**src/rtl/branch_resolve_ctrl_pkg.sv**
```systemverilog
`default_nettype none
// ------------------------------------------------------------------
// branch_resolve_ctrl_pkg : shared branch-table entry, counter and FSM types
// Rev 1.0
// ------------------------------------------------------------------
package branch_resolve_ctrl_pkg;

  localparam logic [1:0] STRONG_NT = 2'b00;
  localparam logic [1:0] WEAK_NT   = 2'b01;
  localparam logic [1:0] WEAK_T    = 2'b10;
  localparam logic [1:0] STRONG_T  = 2'b11;

  // Tag is stored right-justified; bits above the configured tag width stay zero.
  typedef struct packed {
    logic        valid;
    logic [29:0] tag;
    logic [31:0] target;
    logic [1:0]  cnt;
  } branch_entry_t;

  typedef enum logic [0:0] {
    ST_IDLE     = 1'b0,
    ST_REDIRECT = 1'b1
  } state_e;

  function automatic logic [1:0] cnt_next(input logic [1:0] cnt, input logic taken);
    logic [1:0] nxt;
    case (cnt)
      STRONG_NT: nxt = taken ? WEAK_NT  : STRONG_NT;
      WEAK_NT:   nxt = taken ? WEAK_T   : STRONG_NT;
      WEAK_T:    nxt = taken ? STRONG_T : WEAK_NT;
      default:   nxt = taken ? STRONG_T : WEAK_T;
    endcase
    return nxt;
  endfunction

endpackage
`default_nettype wire

```
**src/rtl/branch_resolve_ctrl_table.sv**
```systemverilog
`default_nettype none
// ------------------------------------------------------------------
// branch_table : direct-mapped branch table, combinational lookup, registered update
// Rev 1.0
// ------------------------------------------------------------------
module branch_table
  import branch_resolve_ctrl_pkg::*;
#(
  parameter int ENTRIES = 4
) (
  input  logic        CLK,
  input  logic        RST,
  input  logic [31:2] lookup_addr,
  output logic        lookup_taken,
  output logic [31:0] lookup_target,
  input  logic        upd_valid,
  input  logic [31:2] upd_addr,
  input  logic        upd_taken,
  input  logic [31:0] upd_target
);

  localparam int IDX_W = $clog2(ENTRIES);

  branch_entry_t table_q [ENTRIES];
  branch_entry_t table_d [ENTRIES];

  logic [IDX_W-1:0] lk_idx, upd_idx;
  logic [29:0]      lk_tag, upd_tag;
  branch_entry_t    lk_e, upd_e;

  assign lk_idx  = lookup_addr[IDX_W+1:2];
  assign lk_tag  = 30'(lookup_addr[31:IDX_W+2]);
  assign upd_idx = upd_addr[IDX_W+1:2];
  assign upd_tag = 30'(upd_addr[31:IDX_W+2]);

  // Reads the current array only: a write on this edge is not forwarded.
  assign lk_e          = table_q[lk_idx];
  assign lookup_taken  = lk_e.valid && (lk_e.tag == lk_tag) && lk_e.cnt[1];
  assign lookup_target = lk_e.target;

  always_comb begin
    table_d = table_q;
    upd_e   = table_q[upd_idx];
    if (upd_valid) begin
      if (upd_e.valid && (upd_e.tag == upd_tag)) begin
        upd_e.cnt = cnt_next(upd_e.cnt, upd_taken);
        if (upd_taken) begin
          upd_e.target = upd_target;
        end
      end else if (upd_taken) begin
        upd_e = '{valid: 1'b1, tag: upd_tag, target: upd_target, cnt: WEAK_T};
      end
      table_d[upd_idx] = upd_e;
    end
  end

  always_ff @(posedge CLK) begin
    if (RST) begin
      for (int i = 0; i < ENTRIES; i++) begin
        table_q[i] <= '0;
      end
    end else begin
      table_q <= table_d;
    end
  end

endmodule
`default_nettype wire

```
**src/rtl/branch_resolve_ctrl.sv**
```systemverilog
`default_nettype none
// ------------------------------------------------------------------
// branch_resolve_ctrl : branch table owner, mispredict redirect FSM, statistics
// Rev 1.0
// ------------------------------------------------------------------
module branch_resolve_ctrl
  import branch_resolve_ctrl_pkg::*;
#(
  parameter int ENTRIES = 4,
  parameter int CNT_SAT = 16
) (
  input  logic               CLK,
  input  logic               RST,
  input  logic [31:0]        fetch_pc,
  output logic               pred_taken,
  output logic [31:0]        pred_target,
  input  logic               resolve_valid,
  input  logic [31:0]        resolve_pc,
  input  logic               resolve_taken,
  input  logic [31:0]        resolve_target,
  input  logic               resolve_pred_taken,
  input  logic [31:0]        resolve_pred_target,
  output logic               redirect_valid,
  output logic [31:0]        redirect_pc,
  input  logic               redirect_ack,
  output logic [CNT_SAT-1:0] mispredict_count
);

  state_e             state_q, state_d;
  logic [31:0]        redirect_pc_q, redirect_pc_d;
  logic [CNT_SAT-1:0] count_q, count_d;
  logic               upd_valid_q, upd_valid_d;
  logic [31:2]        upd_addr_q, upd_addr_d;
  logic               upd_taken_q, upd_taken_d;
  logic [31:0]        upd_target_q, upd_target_d;

  logic               tbl_taken;
  logic [31:0]        tbl_target;
  logic               mispredict;

  branch_table #(.ENTRIES(ENTRIES)) u_table (
    .CLK           (CLK),
    .RST           (RST),
    .lookup_addr   (fetch_pc[31:2]),
    .lookup_taken  (tbl_taken),
    .lookup_target (tbl_target),
    .upd_valid     (upd_valid_q),
    .upd_addr      (upd_addr_q),
    .upd_taken     (upd_taken_q),
    .upd_target    (upd_target_q)
  );

  assign pred_taken  = tbl_taken;
  assign pred_target = tbl_taken ? tbl_target : fetch_pc + 32'd4;

  assign mispredict = (resolve_taken != resolve_pred_taken) ||
                      (resolve_taken && (resolve_target != resolve_pred_target));

  always_comb begin
    state_d       = state_q;
    redirect_pc_d = redirect_pc_q;
    count_d       = count_q;
    upd_valid_d   = 1'b0;
    upd_addr_d    = resolve_pc[31:2];
    upd_taken_d   = resolve_taken;
    upd_target_d  = resolve_target;
    case (state_q)
      ST_IDLE: begin
        if (resolve_valid) begin
          upd_valid_d = 1'b1;
          if (mispredict) begin
            state_d       = ST_REDIRECT;
            redirect_pc_d = resolve_taken ? resolve_target : resolve_pc + 32'd4;
            if (count_q != {CNT_SAT{1'b1}}) begin
              count_d = count_q + {{(CNT_SAT-1){1'b0}}, 1'b1};
            end
          end
        end
      end
      // Resolves seen here are wrong-path and must not train the table.
      ST_REDIRECT: begin
        if (redirect_ack) begin
          state_d = ST_IDLE;
        end
      end
      default: state_d = ST_IDLE;
    endcase
  end

  always_ff @(posedge CLK) begin
    if (RST) begin
      state_q       <= ST_IDLE;
      redirect_pc_q <= '0;
      count_q       <= '0;
      upd_valid_q   <= 1'b0;
      upd_addr_q    <= '0;
      upd_taken_q   <= 1'b0;
      upd_target_q  <= '0;
    end else begin
      state_q       <= state_d;
      redirect_pc_q <= redirect_pc_d;
      count_q       <= count_d;
      upd_valid_q   <= upd_valid_d;
      upd_addr_q    <= upd_addr_d;
      upd_taken_q   <= upd_taken_d;
      upd_target_q  <= upd_target_d;
    end
  end

  assign redirect_valid   = (state_q == ST_REDIRECT);
  assign redirect_pc      = redirect_pc_q;
  assign mispredict_count = count_q;

endmodule
`default_nettype wire

```
**config.mk**
```make
export PLATFORM = ihp-sg13g2
export DESIGN_NAME = branch_resolve_ctrl
export DESIGN_NICKNAME = d
export VERILOG_FILES = /design/src/rtl/branch_resolve_ctrl_pkg.sv /design/src/rtl/branch_resolve_ctrl_table.sv /design/src/rtl/branch_resolve_ctrl.sv
export SDC_FILE = /design/constraint.sdc
export NUM_CORES = 1
export LEC_CHECK = 0
export ABC_AREA = 0
export BUFFER_PORTS_ARGS = -buffer_cell sg13g2_buf_2
export CORE_MARGIN = 18
export CORE_UTILIZATION = 40
export DETAILED_ROUTE_END_ITERATION = 6
export PLACE_DENSITY = 0.72
export SLEW_MARGIN = 20
export SYNTH_ARGS = -nofsm -noshare
export SYNTH_HDL_FRONTEND = slang
export SYNTH_SLANG_ARGS = --single-unit
```
**constraint.sdc**
```tcl
create_clock -name CLK -period 1.7 [get_ports CLK]
set_input_delay 0.17 -clock CLK [delete_from_list [all_inputs] [get_ports CLK]]
set_output_delay 0.17 -clock CLK [all_outputs]
set_load 0.05 [all_outputs]
```
==> impl_metrics.prom, run 1 <==
# TYPE chip_impl_metric gauge
chip_impl_metric{name="cpPeakStageDelay",unit="ps"} 250
chip_impl_metric{name="clock_tree.htree_level_count",unit=""} 3
chip_impl_metric{name="fp.dieW",unit="microns"} 353
chip_impl_metric{name="simple_gate_area_share_of_the_yosys_netlist",unit="%"} 23.2
chip_impl_metric{name="post_route_cells_drive_above_1_share",unit="%"} 15.5
chip_impl_metric{name="clockPowerShare",unit="%"} 33.9
chip_impl_metric{name="gr-total-overflow",unit=""} 0
chip_impl_info{name="synth_comb_area_leader",value="simple AND/OR/NAND/NOR gates"} 1
chip_impl_metric{name="power.share.combinational",unit="%"} 10.7
chip_impl_metric{name="max_cap_viol_count",unit=""} 0
chip_impl_metric{name="tapcell_cnt",unit=""} 0
chip_impl_info{name="outcome",value="finished with violations"} 1
chip_impl_metric{name="detail-route-antenna-nets",unit=""} 0
chip_impl_metric{name="first_global_vias",unit=""} 19500
chip_impl_metric{name="metal4_wirelength",unit="mm"} 3.66
chip_impl_metric{name="violation_count_after_the_first_detailed_route_iteration",unit=""} 1059
chip_impl_metric{name="worst-path-stages",unit=""} 10
chip_impl_metric{name="clock_network_latency_to_the_later_pin_of_the_worst_skew_pair",unit="ps"} 290
chip_impl_info{name="tritoncts",value="done"} 1
chip_impl_metric{name="timing.final.hold_violations",unit=""} 0
chip_impl_metric{name="ys_seq_area_share",unit="%"} 45.5
chip_impl_metric{name="final_cell_count_no_fill",unit=""} 3183
chip_impl_metric{name="post_cts_hold_buffer_count",unit=""} 0
chip_impl_metric{name="clkSlewWorstSetupHoldPaths",unit="ps"} 20
chip_impl_metric{name="route.detailed.wl_per_inst",unit="microns"} 32.5
chip_impl_metric{name="power.share.sequential",unit="%"} 55.4
chip_impl_info{name="synth-main-ff-cell",value="sg13g2_dfrbpq_1"} 1
chip_impl_metric{name="synth-seq-cells",unit=""} 373
chip_impl_metric{name="floorplan.core_area",unit="sq um"} 99200
chip_impl_metric{name="area_of_the_die",unit="sq um"} 125000
chip_impl_metric{name="post-place-ws",unit="ps"} -513
chip_impl_metric{name="synthesis.area",unit="sq um"} 40200
chip_impl_metric{name="drt-pass1-iter-count",unit=""} 5
chip_impl_metric{name="hold_path_depth",unit=""} 2
chip_impl_metric{name="routed-via-count",unit=""} 19000
chip_impl_metric{name="fill_cells",unit=""} 5532
chip_impl_info{name="cp_common_cell",value="sg13g2_buf_8"} 1
chip_impl_metric{name="buffers_on_ports",unit=""} 215
chip_impl_info{name="startpoint_type",value="flop"} 1
chip_impl_info{name="cp_cell_sequence",value="mux4_1 > xnor2_1 > nand2_1 > nor3_2 > nand4_1 > nor2_2 > buf_8 > buf_2 > mux2_2 > buf_8"} 1
chip_impl_metric{name="route.final.wire_length",unit="mm"} 103
chip_impl_info{name="violations",value="negative setup slack"} 1
chip_impl_metric{name="worst-path-max-fanout",unit=""} 7
chip_impl_metric{name="grt_start_max_net_pins",unit=""} 9
chip_impl_metric{name="synth.avg_cell_area",unit="sq um"} 17.8
chip_impl_metric{name="cts_num_sinks",unit=""} 373
chip_impl_metric{name="yosys_warnings",unit=""} 1
chip_impl_metric{name="worst-slew-pin-transition",unit="ps"} 449
chip_impl_info{name="min-delay-path-class",value="in2reg"} 1
chip_impl_metric{name="netSwitchingFraction",unit="%"} 18.4
chip_impl_metric{name="place_congestion",unit=""} 0.609
chip_impl_metric{name="number_of_max_fanout_violations_in_the_final_report",unit=""} 0
chip_impl_metric{name="hold-worst-slack",unit="ps"} 75.9
chip_impl_info{name="timing.critical_path.max_delay_family",value="simple AND/OR/NAND/NOR gates"} 1
chip_impl_metric{name="post_synth_mux_area_share",unit="%"} 16.6
chip_impl_metric{name="power.internal",unit="mW"} 18.3
chip_impl_metric{name="finalCriticalPeriod",unit="ps"} 2040
chip_impl_metric{name="r2r_setup_slack",unit="ps"} -130
chip_impl_metric{name="routedLengthmetal2",unit="mm"} 46.6
chip_impl_metric{name="total_power",unit="mW"} 22.4
chip_impl_metric{name="grt_antenna_before_repair",unit=""} 0
chip_impl_metric{name="grtUsageTotal",unit="%"} 10.5
chip_impl_metric{name="finalClockSkew",unit="ps"} 11.0
chip_impl_metric{name="synthesis.instances",unit=""} 2260
chip_impl_metric{name="detailroute.wirelength.metal3",unit="mm"} 53.1
chip_impl_metric{name="switching_power",unit="mW"} 4.13
chip_impl_info{name="timing.critical_path.slowest_stage_cell",value="sg13g2_mux4_1"} 1
chip_impl_metric{name="synth_compound_gate_area_share",unit="%"} 2.83
chip_impl_metric{name="first_pass_grt_wire_length",unit="mm"} 151
chip_impl_metric{name="timing.final.ws_setup",unit="ps"} -345
chip_impl_metric{name="vias_per_cell",unit=""} 5.98
chip_impl_info{name="timing.setup.critical_path_class",value="reg2out"} 1
chip_impl_metric{name="crit_buf_inv",unit=""} 3
chip_impl_metric{name="cts_made_buffers",unit=""} 56
chip_impl_info{name="final_cell_mix",value="557 x sg13g2_nor2_1, 373 x sg13g2_tiehi, 362 x sg13g2_dfrbpq_1"} 1
chip_impl_metric{name="post-place-cells",unit=""} 3105
chip_impl_metric{name="worstPathArrival",unit="ps"} 1870
chip_impl_metric{name="areaGrowthSynthToFinish",unit="%"} 25.9
chip_impl_metric{name="finalSetupViolCount",unit=""} 41
chip_impl_metric{name="ctsLongestPathBuffers",unit=""} 3
chip_impl_metric{name="leakage",unit="nW"} 3360
chip_impl_info{name="final_common_cell",value="sg13g2_nor2_1"} 1
chip_impl_metric{name="n_antenna_cell",unit=""} 0
chip_impl_metric{name="cp_data_required_time",unit="ps"} 1530
chip_impl_info{name="top_layer_used",value="Metal5"} 1
chip_impl_metric{name="synthDistinctLibCells",unit=""} 42
chip_impl_metric{name="xor_and_xnor_area_share_after_synthesis",unit="%"} 5.53
chip_impl_metric{name="fin_nets",unit=""} 3317
chip_impl_metric{name="finalCritPeriodShare",unit="%"} 120
chip_impl_metric{name="placementRows",unit=""} 83
chip_impl_info{name="rsz0062_at_grt",value="yes"} 1
chip_impl_metric{name="initial_core_util",unit="%"} 40.5
chip_impl_metric{name="die-height",unit="microns"} 353
chip_impl_metric{name="half_perimeter_wire_length_after_placement",unit="mm"} 82.8
chip_impl_metric{name="top_level_ports",unit=""} 216
chip_impl_metric{name="reg2reg_depth",unit=""} 10
chip_impl_metric{name="power.ir.vdd_worst",unit="V"} 0.00983
chip_impl_metric{name="max_slew_headroom_at_the_worst_pin",unit="%"} 82.1
chip_impl_metric{name="multi_input_comb_area",unit="sq um"} 19500
chip_impl_metric{name="timing.final.max_slew_violations",unit=""} 0
chip_impl_metric{name="ff_latch_area",unit="sq um"} 18300
chip_impl_info{name="critPathCaptureType",value="output pin"} 1
chip_impl_info{name="root_buffer_master",value="sg13g2_buf_16"} 1
chip_impl_metric{name="pwr_density_cell",unit="nW/um^2"} 444
chip_impl_metric{name="drcViolationCount",unit=""} 0
chip_impl_metric{name="maxClockFrequency",unit="MHz"} 489
==> cells by family after synthesis <==
| kind of cell | count (synthesis) |
|---|---|
| AND/OR/NAND/NOR | 1129 |
| flip-flops | 373 |
| buffers and inverters | 244 |
| multiplexers | 236 |
| XOR/XNOR | 153 |
| AO/OA/AOI/OAI | 124 |
| other | 1 |
==> flip-flops by register name (all words and copies together), names as in the netlist <==
signal	cells
u_table.table_q	260
redirect_pc	32
upd_target_q	32
upd_addr_q	30
mispredict_count	16
redirect_valid	1
upd_taken_q	1
upd_valid_q	1
==> final cells by class <==
class                           count  share of cell area, %
Inverter                           24                  0.276
Multi-Input combinational cell   1642                   38.6
Timing Repair Buffer              713                   14.4
Sequential cell                   373                   36.2
Clock buffer                       58                   5.16
Tie cell                          373                   5.35
==> worst register-to-register path, stage by stage (launching register included) <==
cell and delay [ps]:
sg13g2_dfrbpq_2 200, sg13g2_buf_8 90, sg13g2_buf_16 80, sg13g2_mux4_1 250, sg13g2_xnor2_1 180, sg13g2_nand4_1 220
sg13g2_nor4_2 170, sg13g2_nand4_1 120, sg13g2_buf_4 120, sg13g2_mux2_2 190, sg13g2_a21oi_2 70
==> cell usage after synthesis, drive strengths merged (35+ instances only) <==
| cell type | n | area [sq um] |
|---|---|---|
| mux4 | 118 | 4500 |
| nand2 | 90 | 653 |
| nor2 | 558 | 4050 |
| nor2b | 73 | 662 |
| xor2 | 65 | 943 |
| mux2 | 118 | 2190 |
| o21ai | 66 | 599 |
| xnor2 | 88 | 1280 |
| buf | 215 | 2320 |
| a21oi | 55 | 504 |
| nand4 | 35 | 381 |
| nor3 | 266 | 2430 |
| dfrbpq | 373 | 18300 |
==> layer usage <==
layer,GRT usage (%),vias up
Metal5,0,-
Metal4,0.344,7
Metal2,22.4,8892
Metal3,19.5,485
Metal1,-,9653
==> per-stage QoR <==
| step | TNS [ps] | instance area, sq um | utilization (%) |
|---|---|---|---|
| final | -11330 | 50600 | 51.0 |
| after global routing | -17370 | 50600 | 51.0 |
| after CTS | -13460 | 50400 | 50.7 |
| after detailed placement | -20830 | 47000 | 47.4 |
| after global placement | -19670 | 47000 | 47.4 |
| after floorplan | -661 | 43000 | - |
==> power by group through the flow <==
stage	clock [mW]	combinational (mW)	sequential [mW]
global placement	0	2.25	12.5
CTS	7.61	2.35	12.4
floorplan	0	1.46	12.5
finish	7.60	2.40	12.4
detailed placement	0	2.26	12.5
global route	7.93	2.57	12.5
==> repair_timing <==
item / 4_1_cts / 5_1_grt
pin swaps: 12 / 17
setup buffers: 16 / 12
resized for setup: 92 / 30
setup endpoints to repair: 82 / 102
==> worst paths after layout <==
kind,start,endpoint
max,u_table.table_q[49],pred_target[16]
min,resolve_pc[18],upd_addr_q[18]
max reg2reg,upd_addr_q[2],u_table.table_q[195]
min reg2reg,redirect_pc[27],redirect_pc[27]
Note: power is estimated with default switching activity, not from simulation.
==> inputs of run 2 (changes only) <==
--- a/constraint.sdc
+++ b/constraint.sdc
@@ -3,2 +3,2 @@
 set_output_delay 0.17 -clock CLK [all_outputs]
-set_load 0.05 [all_outputs]
+set_load 0.01 [all_outputs]
==> impl_metrics.prom, run 2 (synthesis gave the netlist of run 1 again) <==
# TYPE chip_impl_metric gauge
chip_impl_metric{name="top_level_ports",unit=""} 216
chip_impl_metric{name="netSwitchingFraction",unit="%"} 17.8
chip_impl_metric{name="placementRows",unit=""} 83
chip_impl_metric{name="timing.final.ws_setup",unit="ps"} -333
chip_impl_metric{name="violation_count_after_the_first_detailed_route_iteration",unit=""} 1106
chip_impl_metric{name="fp.dieW",unit="microns"} 353
chip_impl_info{name="timing.setup.critical_path_class",value="reg2out"} 1
chip_impl_metric{name="finalCriticalPeriod",unit="ps"} 2030
chip_impl_metric{name="worstPathArrival",unit="ps"} 1860
chip_impl_metric{name="die-height",unit="microns"} 353
chip_impl_metric{name="pwr_density_cell",unit="nW/um^2"} 447
chip_impl_metric{name="route.detailed.wl_per_inst",unit="microns"} 32.5
chip_impl_metric{name="switching_power",unit="mW"} 3.96
chip_impl_info{name="final_cell_mix",value="553 x sg13g2_nor2_1, 373 x sg13g2_tiehi, 351 x sg13g2_dfrbpq_1"} 1
chip_impl_metric{name="post-route-cell-area",unit="sq um"} 49600
chip_impl_info{name="startpoint_type",value="flop"} 1
chip_impl_metric{name="tapcell_cnt",unit=""} 0
chip_impl_metric{name="grtUsageTotal",unit="%"} 10.4
chip_impl_metric{name="hold_path_depth",unit=""} 2
chip_impl_metric{name="detail-route-antenna-nets",unit=""} 0
chip_impl_metric{name="cts_made_buffers",unit=""} 56
chip_impl_info{name="timing.rr.end",value="u_table.table_q[0]"} 1
chip_impl_metric{name="finalClockSkew",unit="ps"} 9.58
chip_impl_metric{name="power.ir.vdd_worst",unit="V"} 0.0102
chip_impl_metric{name="reg2reg_depth",unit=""} 10
chip_impl_info{name="root_buffer_master",value="sg13g2_buf_16"} 1
chip_impl_metric{name="grt_start_max_net_pins",unit=""} 9
chip_impl_info{name="min-delay-path-class",value="in2reg"} 1
chip_impl_metric{name="buffers_on_ports",unit=""} 215
chip_impl_metric{name="half_perimeter_wire_length_after_placement",unit="mm"} 81.7
chip_impl_info{name="violations",value="negative setup slack"} 1
chip_impl_metric{name="drt-pass1-iter-count",unit=""} 7
chip_impl_metric{name="r2r_setup_slack",unit="ps"} -130
chip_impl_metric{name="timing.final.max_slew_violations",unit=""} 0
chip_impl_info{name="worst_hold_startpoint",value="resolve_pc[20]"} 1
chip_impl_info{name="rsz0062_at_grt",value="yes"} 1
chip_impl_metric{name="cts_num_sinks",unit=""} 373
chip_impl_metric{name="final_core_util",unit="%"} 50.0
chip_impl_metric{name="clock_tree.htree_level_count",unit=""} 3
chip_impl_metric{name="number_of_flip_flops_in_the_largest_register",unit=""} 260
chip_impl_info{name="worstHoldEndpoint",value="upd_addr_q[20]"} 1
chip_impl_metric{name="total_power",unit="mW"} 22.2
chip_impl_info{name="regMostFlops",value="u_table.table_q"} 1
chip_impl_metric{name="ctsLongestPathBuffers",unit=""} 3
chip_impl_metric{name="power.share.sequential",unit="%"} 56.1
chip_impl_metric{name="max_slew_headroom_at_the_worst_pin",unit="%"} 80.4
chip_impl_metric{name="worst-slew-pin-transition",unit="ps"} 493
chip_impl_metric{name="vias_per_cell",unit=""} 6.00
chip_impl_info{name="critPathCaptureType",value="output pin"} 1
chip_impl_metric{name="post_route_cells_drive_above_1_share",unit="%"} 15.7
chip_impl_metric{name="clkSlewWorstSetupHoldPaths",unit="ps"} 30
chip_impl_metric{name="cp_data_required_time",unit="ps"} 1530
chip_impl_metric{name="worst-path-max-fanout",unit=""} 8
chip_impl_metric{name="clockPowerShare",unit="%"} 34.1
chip_impl_metric{name="power.share.combinational",unit="%"} 9.8
chip_impl_metric{name="first_pass_grt_wire_length",unit="mm"} 148
chip_impl_metric{name="clock_network_latency_to_the_later_pin_of_the_worst_skew_pair",unit="ps"} 290
chip_impl_metric{name="grt_antenna_before_repair",unit=""} 0
chip_impl_metric{name="routed-via-count",unit=""} 18700
chip_impl_metric{name="areaGrowthSynthToFinish",unit="%"} 23.5
chip_impl_metric{name="number_of_max_fanout_violations_in_the_final_report",unit=""} 0
chip_impl_metric{name="floorplan.core_area",unit="sq um"} 99200
chip_impl_info{name="timing.rr.start",value="upd_addr_q[2]"} 1
chip_impl_metric{name="power.internal",unit="mW"} 18.2
chip_impl_metric{name="drcViolationCount",unit=""} 0
chip_impl_metric{name="initial_core_util",unit="%"} 40.5
chip_impl_info{name="outcome",value="finished with violations"} 1
chip_impl_metric{name="gr-total-overflow",unit=""} 0
chip_impl_metric{name="dpl_cell_area",unit="sq um"} 46400
chip_impl_metric{name="post-place-cells",unit=""} 3049
chip_impl_info{name="tritoncts",value="done"} 1
chip_impl_metric{name="area_of_the_die",unit="sq um"} 125000
chip_impl_metric{name="place_congestion",unit=""} 0.604
chip_impl_metric{name="leakage",unit="nW"} 3390
chip_impl_metric{name="final_cell_count_no_fill",unit=""} 3121
chip_impl_info{name="final_common_cell",value="sg13g2_nor2_1"} 1
chip_impl_metric{name="max_cap_viol_count",unit=""} 0
chip_impl_metric{name="post-place-ws",unit="ps"} -478
chip_impl_metric{name="n_antenna_cell",unit=""} 0
chip_impl_metric{name="route.final.wire_length",unit="mm"} 102
chip_impl_metric{name="post_cts_hold_buffer_count",unit=""} 0
chip_impl_metric{name="maxClockFrequency",unit="MHz"} 492
chip_impl_metric{name="finalSetupViolCount",unit=""} 41
chip_impl_metric{name="finalCritPeriodShare",unit="%"} 120
chip_impl_metric{name="first_global_vias",unit=""} 19400
chip_impl_metric{name="fin_nets",unit=""} 3255
chip_impl_metric{name="timing.final.hold_violations",unit=""} 0
[run 2: changes by cell type in the layout (fill, tap and decap cells not counted), sizes merged]
| cell | before | now |
|---|---|---|
| buf | 771 | 709 |
[run 2: critical path: stages, from the launching register on]
cell and delay (ps):
sg13g2_dfrbpq_2 190, sg13g2_mux4_1 230, sg13g2_xnor2_1 130, sg13g2_nand4_1 140, sg13g2_or2_1 140, sg13g2_or3_1 150, sg13g2_nor2_2 100, sg13g2_buf_8 130
sg13g2_buf_2 90, sg13g2_mux2_2 170, sg13g2_buf_2 90
[run 2: worst max-delay path by stage]
stage	from	end	cells after the start
finish	u_table.table_q[46]	pred_target[19]	10
global route	u_table.table_q[111]	pred_target[4]	10
CTS	u_table.table_q[178]	pred_target[19]	10
detailed placement	fetch_pc[2]	pred_target[3]	12
global placement	fetch_pc[2]	pred_target[3]	12
floorplan	fetch_pc[4]	pred_target[29]	12
[run 2: cell type report]
class | count | area (sq um)
multi-input cells | 1642 | 19500
flip-flops and latches | 373 | 18300
clock buffers | 58 | 2610
fillers | 5587 | 49600
tie cells | 373 | 2710
inverters | 24 | 140
repair buffers | 651 | 6330
[run 2: per-stage QoR]
| stage | setup TNS, ps | hold slack, ps |
|---|---|---|
| 2_1_floorplan | 0 | 260 |
| 3_3_place_gp | -15750 | 292 |
| 3_5_place_dp | -15090 | 300 |
| 4_1_cts | -11050 | 28.0 |
| 5_1_grt | -16000 | 28.2 |
| 6_report | -10730 | 74.9 |
[run 2: repair_timing]
| item | CTS | global route |
|---|---|---|
| gates resized for setup | 49 | 43 |
| pin swaps | 19 | 16 |
| setup buffers | 9 | 8 |
| hold endpoints to repair | 0 | 0 |
| endpoints found under the setup margin | 134 | 252 |
[run 2: layer usage]
metal | track usage (%) | vias to the layer above | wire (microns)
Metal2 | 21.7 | 8671 | 45100
Metal4 | 0.250 | 10 | 3430
Metal1 | - | 9522 | -
Metal5 | 0 | - | 115
Metal3 | 19.6 | 528 | 52900
[run 2: power groups by stage]
| stage | logic (mW) | clock network, mW | registers (mW) |
|---|---|---|---|
| 3_5_place_dp | 2.07 | 0 | 12.5 |
| 6_report | 2.17 | 7.58 | 12.5 |
| 5_1_grt | 2.33 | 7.92 | 12.5 |
| 4_1_cts | 2.10 | 7.61 | 12.5 |
| 2_1_floorplan | 1.40 | 0 | 12.5 |
| 3_3_place_gp | 2.05 | 0 | 12.5 |
==> inputs of run 3 (changes only) <==
- PLACE_DENSITY: 0.72 -> 0.73
- SYNTH_HIERARCHICAL: unset -> 1
==> impl_metrics.prom, run 3 <==
# TYPE chip_impl_metric gauge
chip_impl_metric{name="synthesis.instances",unit=""} 2261
chip_impl_metric{name="gr-total-overflow",unit=""} 0
chip_impl_metric{name="finalSetupViolCount",unit=""} 41
chip_impl_metric{name="top_level_ports",unit=""} 216
chip_impl_metric{name="worst-slew-pin-transition",unit="ps"} 468
chip_impl_metric{name="initial_core_util",unit="%"} 40.2
chip_impl_metric{name="clock_network_latency_to_the_later_pin_of_the_worst_skew_pair",unit="ps"} 290
chip_impl_metric{name="route.detailed.wl_per_inst",unit="microns"} 32.8
chip_impl_info{name="root_buffer_master",value="sg13g2_buf_16"} 1
chip_impl_metric{name="clock_tree.htree_level_count",unit=""} 3
chip_impl_metric{name="finalClockSkew",unit="ps"} 6.45
chip_impl_metric{name="synthesis.area",unit="sq um"} 39700
chip_impl_info{name="timing.setup.critical_path_class",value="in2out"} 1
chip_impl_metric{name="cts_made_buffers",unit=""} 56
chip_impl_metric{name="drt-pass1-iter-count",unit=""} 5
chip_impl_info{name="outcome",value="finished with violations"} 1
chip_impl_metric{name="areaGrowthSynthToFinish",unit="%"} 25.2
chip_impl_metric{name="fp.dieW",unit="microns"} 351
chip_impl_info{name="dominant_cell_by_count_in_the_synthesized_netlist",value="sg13g2_nor2_1"} 1
chip_impl_info{name="worst_setup_path_startpoint",value="fetch_pc[2]"} 1
chip_impl_info{name="startpoint_type",value="input pin"} 1
chip_impl_info{name="final_cell_mix",value="541 x sg13g2_nor2_1, 373 x sg13g2_tiehi, 358 x sg13g2_dfrbpq_1"} 1
chip_impl_metric{name="synthDistinctLibCells",unit=""} 38
chip_impl_metric{name="clkSlewWorstSetupHoldPaths",unit="ps"} 20
chip_impl_metric{name="leakage",unit="nW"} 3350
chip_impl_metric{name="grt_antenna_before_repair",unit=""} 0
chip_impl_metric{name="hold-worst-slack",unit="ps"} 69.0
chip_impl_info{name="regMostFlops",value="u_table/table_q"} 1
chip_impl_metric{name="metal4_wirelength",unit="mm"} 3.91
chip_impl_metric{name="finalCriticalPeriod",unit="ps"} 2050
chip_impl_metric{name="cts_num_sinks",unit=""} 373
chip_impl_metric{name="post-place-ws",unit="ps"} -441
chip_impl_metric{name="timing.final.ws_setup",unit="ps"} -351
chip_impl_metric{name="violation_count_after_the_first_detailed_route_iteration",unit=""} 945
chip_impl_metric{name="worst-path-max-fanout",unit=""} 8
chip_impl_metric{name="detailroute.wirelength.metal3",unit="mm"} 53.3
chip_impl_metric{name="routed-via-count",unit=""} 19300
chip_impl_metric{name="detail-route-antenna-nets",unit=""} 0
chip_impl_metric{name="number_of_max_fanout_violations_in_the_final_report",unit=""} 0
chip_impl_info{name="netlist.top_cell.by_area",value="sg13g2_dfrbpq_1"} 1
chip_impl_metric{name="worstPathArrival",unit="ps"} 1880
chip_impl_metric{name="route.final.wire_length",unit="mm"} 104
chip_impl_metric{name="power.ir.vdd_worst",unit="V"} 0.00600
chip_impl_info{name="critPathCaptureType",value="output pin"} 1
chip_impl_metric{name="timing.final.hold_violations",unit=""} 0
chip_impl_metric{name="synth_compound_gate_area_share",unit="%"} 3.90
chip_impl_metric{name="yosys_warnings",unit=""} 4
chip_impl_info{name="post_synth_main_area_contributors",value="sg13g2_dfrbpq_1 46%, sg13g2_mux4_1 12%, sg13g2_nor2_1 9.9%"} 1
chip_impl_metric{name="timing.final.max_slew_violations",unit=""} 0
chip_impl_metric{name="post_synth_mux_area_share",unit="%"} 15.9
chip_impl_info{name="tritoncts",value="done"} 1
chip_impl_info{name="synth_comb_area_leader",value="simple AND/OR/NAND/NOR gates"} 1
chip_impl_metric{name="final_cell_count_no_fill",unit=""} 3163
chip_impl_metric{name="place_congestion",unit=""} 0.608
chip_impl_info{name="violations",value="negative setup slack"} 1
chip_impl_metric{name="simple_gate_area_share_of_the_yosys_netlist",unit="%"} 24.2
chip_impl_metric{name="cp_data_required_time",unit="ps"} 1530
chip_impl_metric{name="buffers_on_ports",unit=""} 215
chip_impl_metric{name="first_pass_grt_wire_length",unit="mm"} 152
chip_impl_metric{name="maxClockFrequency",unit="MHz"} 487
chip_impl_metric{name="ys_seq_area_share",unit="%"} 46.0
chip_impl_info{name="final_common_cell",value="sg13g2_nor2_1"} 1
chip_impl_metric{name="dpl_cell_area",unit="sq um"} 46600
chip_impl_metric{name="max_cap_viol_count",unit=""} 0
chip_impl_info{name="synth-main-ff-cell",value="sg13g2_dfrbpq_1"} 1
chip_impl_metric{name="routedLengthmetal2",unit="mm"} 46.1
chip_impl_metric{name="post_route_cells_drive_above_1_share",unit="%"} 13.9
chip_impl_metric{name="number_of_flip_flops_in_the_largest_register",unit=""} 260
chip_impl_info{name="worst_hold_startpoint",value="resolve_pc[9]"} 1
chip_impl_metric{name="synth.avg_cell_area",unit="sq um"} 17.6
chip_impl_metric{name="vias_per_cell",unit=""} 6.11
chip_impl_metric{name="ctsLongestPathBuffers",unit=""} 3
chip_impl_metric{name="post-place-cells",unit=""} 3092
chip_impl_metric{name="grt_start_max_net_pins",unit=""} 9
chip_impl_metric{name="half_perimeter_wire_length_after_placement",unit="mm"} 83.1
chip_impl_metric{name="post-route-cell-area",unit="sq um"} 49700
chip_impl_metric{name="max_slew_headroom_at_the_worst_pin",unit="%"} 81.3
chip_impl_metric{name="pwr_density_cell",unit="nW/um^2"} 447
chip_impl_metric{name="tapcell_cnt",unit=""} 0
chip_impl_metric{name="grtUsageTotal",unit="%"} 10.8
chip_impl_info{name="min-delay-path-class",value="in2reg"} 1
chip_impl_info{name="rsz0062_at_grt",value="yes"} 1
chip_impl_metric{name="post-synth-top-area-fraction",unit="%"} 46.0
chip_impl_metric{name="first_global_vias",unit=""} 19900
chip_impl_metric{name="fill_cells",unit=""} 5555
chip_impl_info{name="timing.rr.start",value="upd_addr_q[2]"} 1
chip_impl_metric{name="xor_and_xnor_area_share_after_synthesis",unit="%"} 4.89
chip_impl_info{name="netlist_top_cells_count",value="541 x sg13g2_nor2_1, 373 x sg13g2_dfrbpq_1, 269 x sg13g2_nor3_1"} 1
chip_impl_metric{name="synth-seq-cells",unit=""} 373
chip_impl_metric{name="die-height",unit="microns"} 351
chip_impl_metric{name="drcViolationCount",unit=""} 0
chip_impl_metric{name="fin_nets",unit=""} 3296
chip_impl_metric{name="placementRows",unit=""} 83
chip_impl_metric{name="floorplan.core_area",unit="sq um"} 98800
chip_impl_metric{name="finalCritPeriodShare",unit="%"} 121
chip_impl_metric{name="area_of_the_die",unit="sq um"} 123000
-- run 3: per-stage QoR --
step | setup TNS [ps] | util [%] | power (mW)
floorplan | -97.9 | - | 13.8
global placement | -11720 | 47.2 | 14.6
detailed placement | -13860 | 47.2 | 14.6
CTS | -10890 | 50.2 | 22.2
global route | -15220 | 50.4 | 22.7
finish | -11420 | 50.4 | 22.2
-- run 3: final cells by class --
cell class	instances	area [sq um]	area share (%)
Antenna cell	1	5.44	0.0109
Clock buffer	58	2610	5.24
Inverter	41	229	0.460
Multi-Input combinational cell	1652	19600	39.4
Sequential cell	373	18300	36.8
Tie cell	373	2710	5.44
Timing Repair Buffer	665	6300	12.7
-- run 3: per-layer routing --
metal | track usage (%) | up-vias | share of wire, %
Metal4 | 0.355 | 14 | 3.8
Metal5 | 0.158 | - | 0.46
Metal1 | - | 9692 | -
Metal2 | 22.8 | 9062 | 44
Metal3 | 20.0 | 554 | 51
-- run 3: worst max-delay path, stage by stage --
cell	delay (ps)
sg13g2_buf_2	190
sg13g2_buf_8	150
sg13g2_buf_1	100
sg13g2_mux4_1	160
sg13g2_xor2_1	120
sg13g2_nor4_2	130
sg13g2_nand3_1	120
sg13g2_nor4_2	180
sg13g2_buf_8	150
sg13g2_buf_16	90
sg13g2_buf_8	80
sg13g2_nand2_1	50
sg13g2_o21ai_1	50
sg13g2_buf_2	110
-- run 3: what timing repair did --
item                       4_1_cts  5_1_grt
setup endpoints to repair       69       56
hold buffers                     0        0
pin swaps                       28        7
setup buffers                    7        5
gates resized for setup         49       22
-- run 3: worst paths after layout --
| kind | end | slack (ps) | cells after the start |
|---|---|---|---|
| max reg2reg | u_table/table_q[65] | -130 | 12 |
| min | upd_addr_q[9] | 70 | 2 |
| min reg2reg | redirect_pc[2] | 290 | 2 |
| max | pred_target[12] | -350 | 14 |
-- run 3: report_power, final --
part / total, mW / switching (mW) / internal (mW)
sequential: 12.5 / 0.181 / 12.3
clock: 7.58 / 2.66 / 4.92
combinational: 2.19 / 1.14 / 1.05
total: 22.2 / 3.98 / 18.2
-- run 3: kinds of logic (layout without fill, tap and decap cells) --
family	after synthesis	count (layout)
AO/OA/AOI/OAI	164	164
other	2	374
buffers and inverters	234	764
multiplexers	214	214
flip-flops	373	373
AND/OR/NAND/NOR	1140	1140
XOR/XNOR	134	134
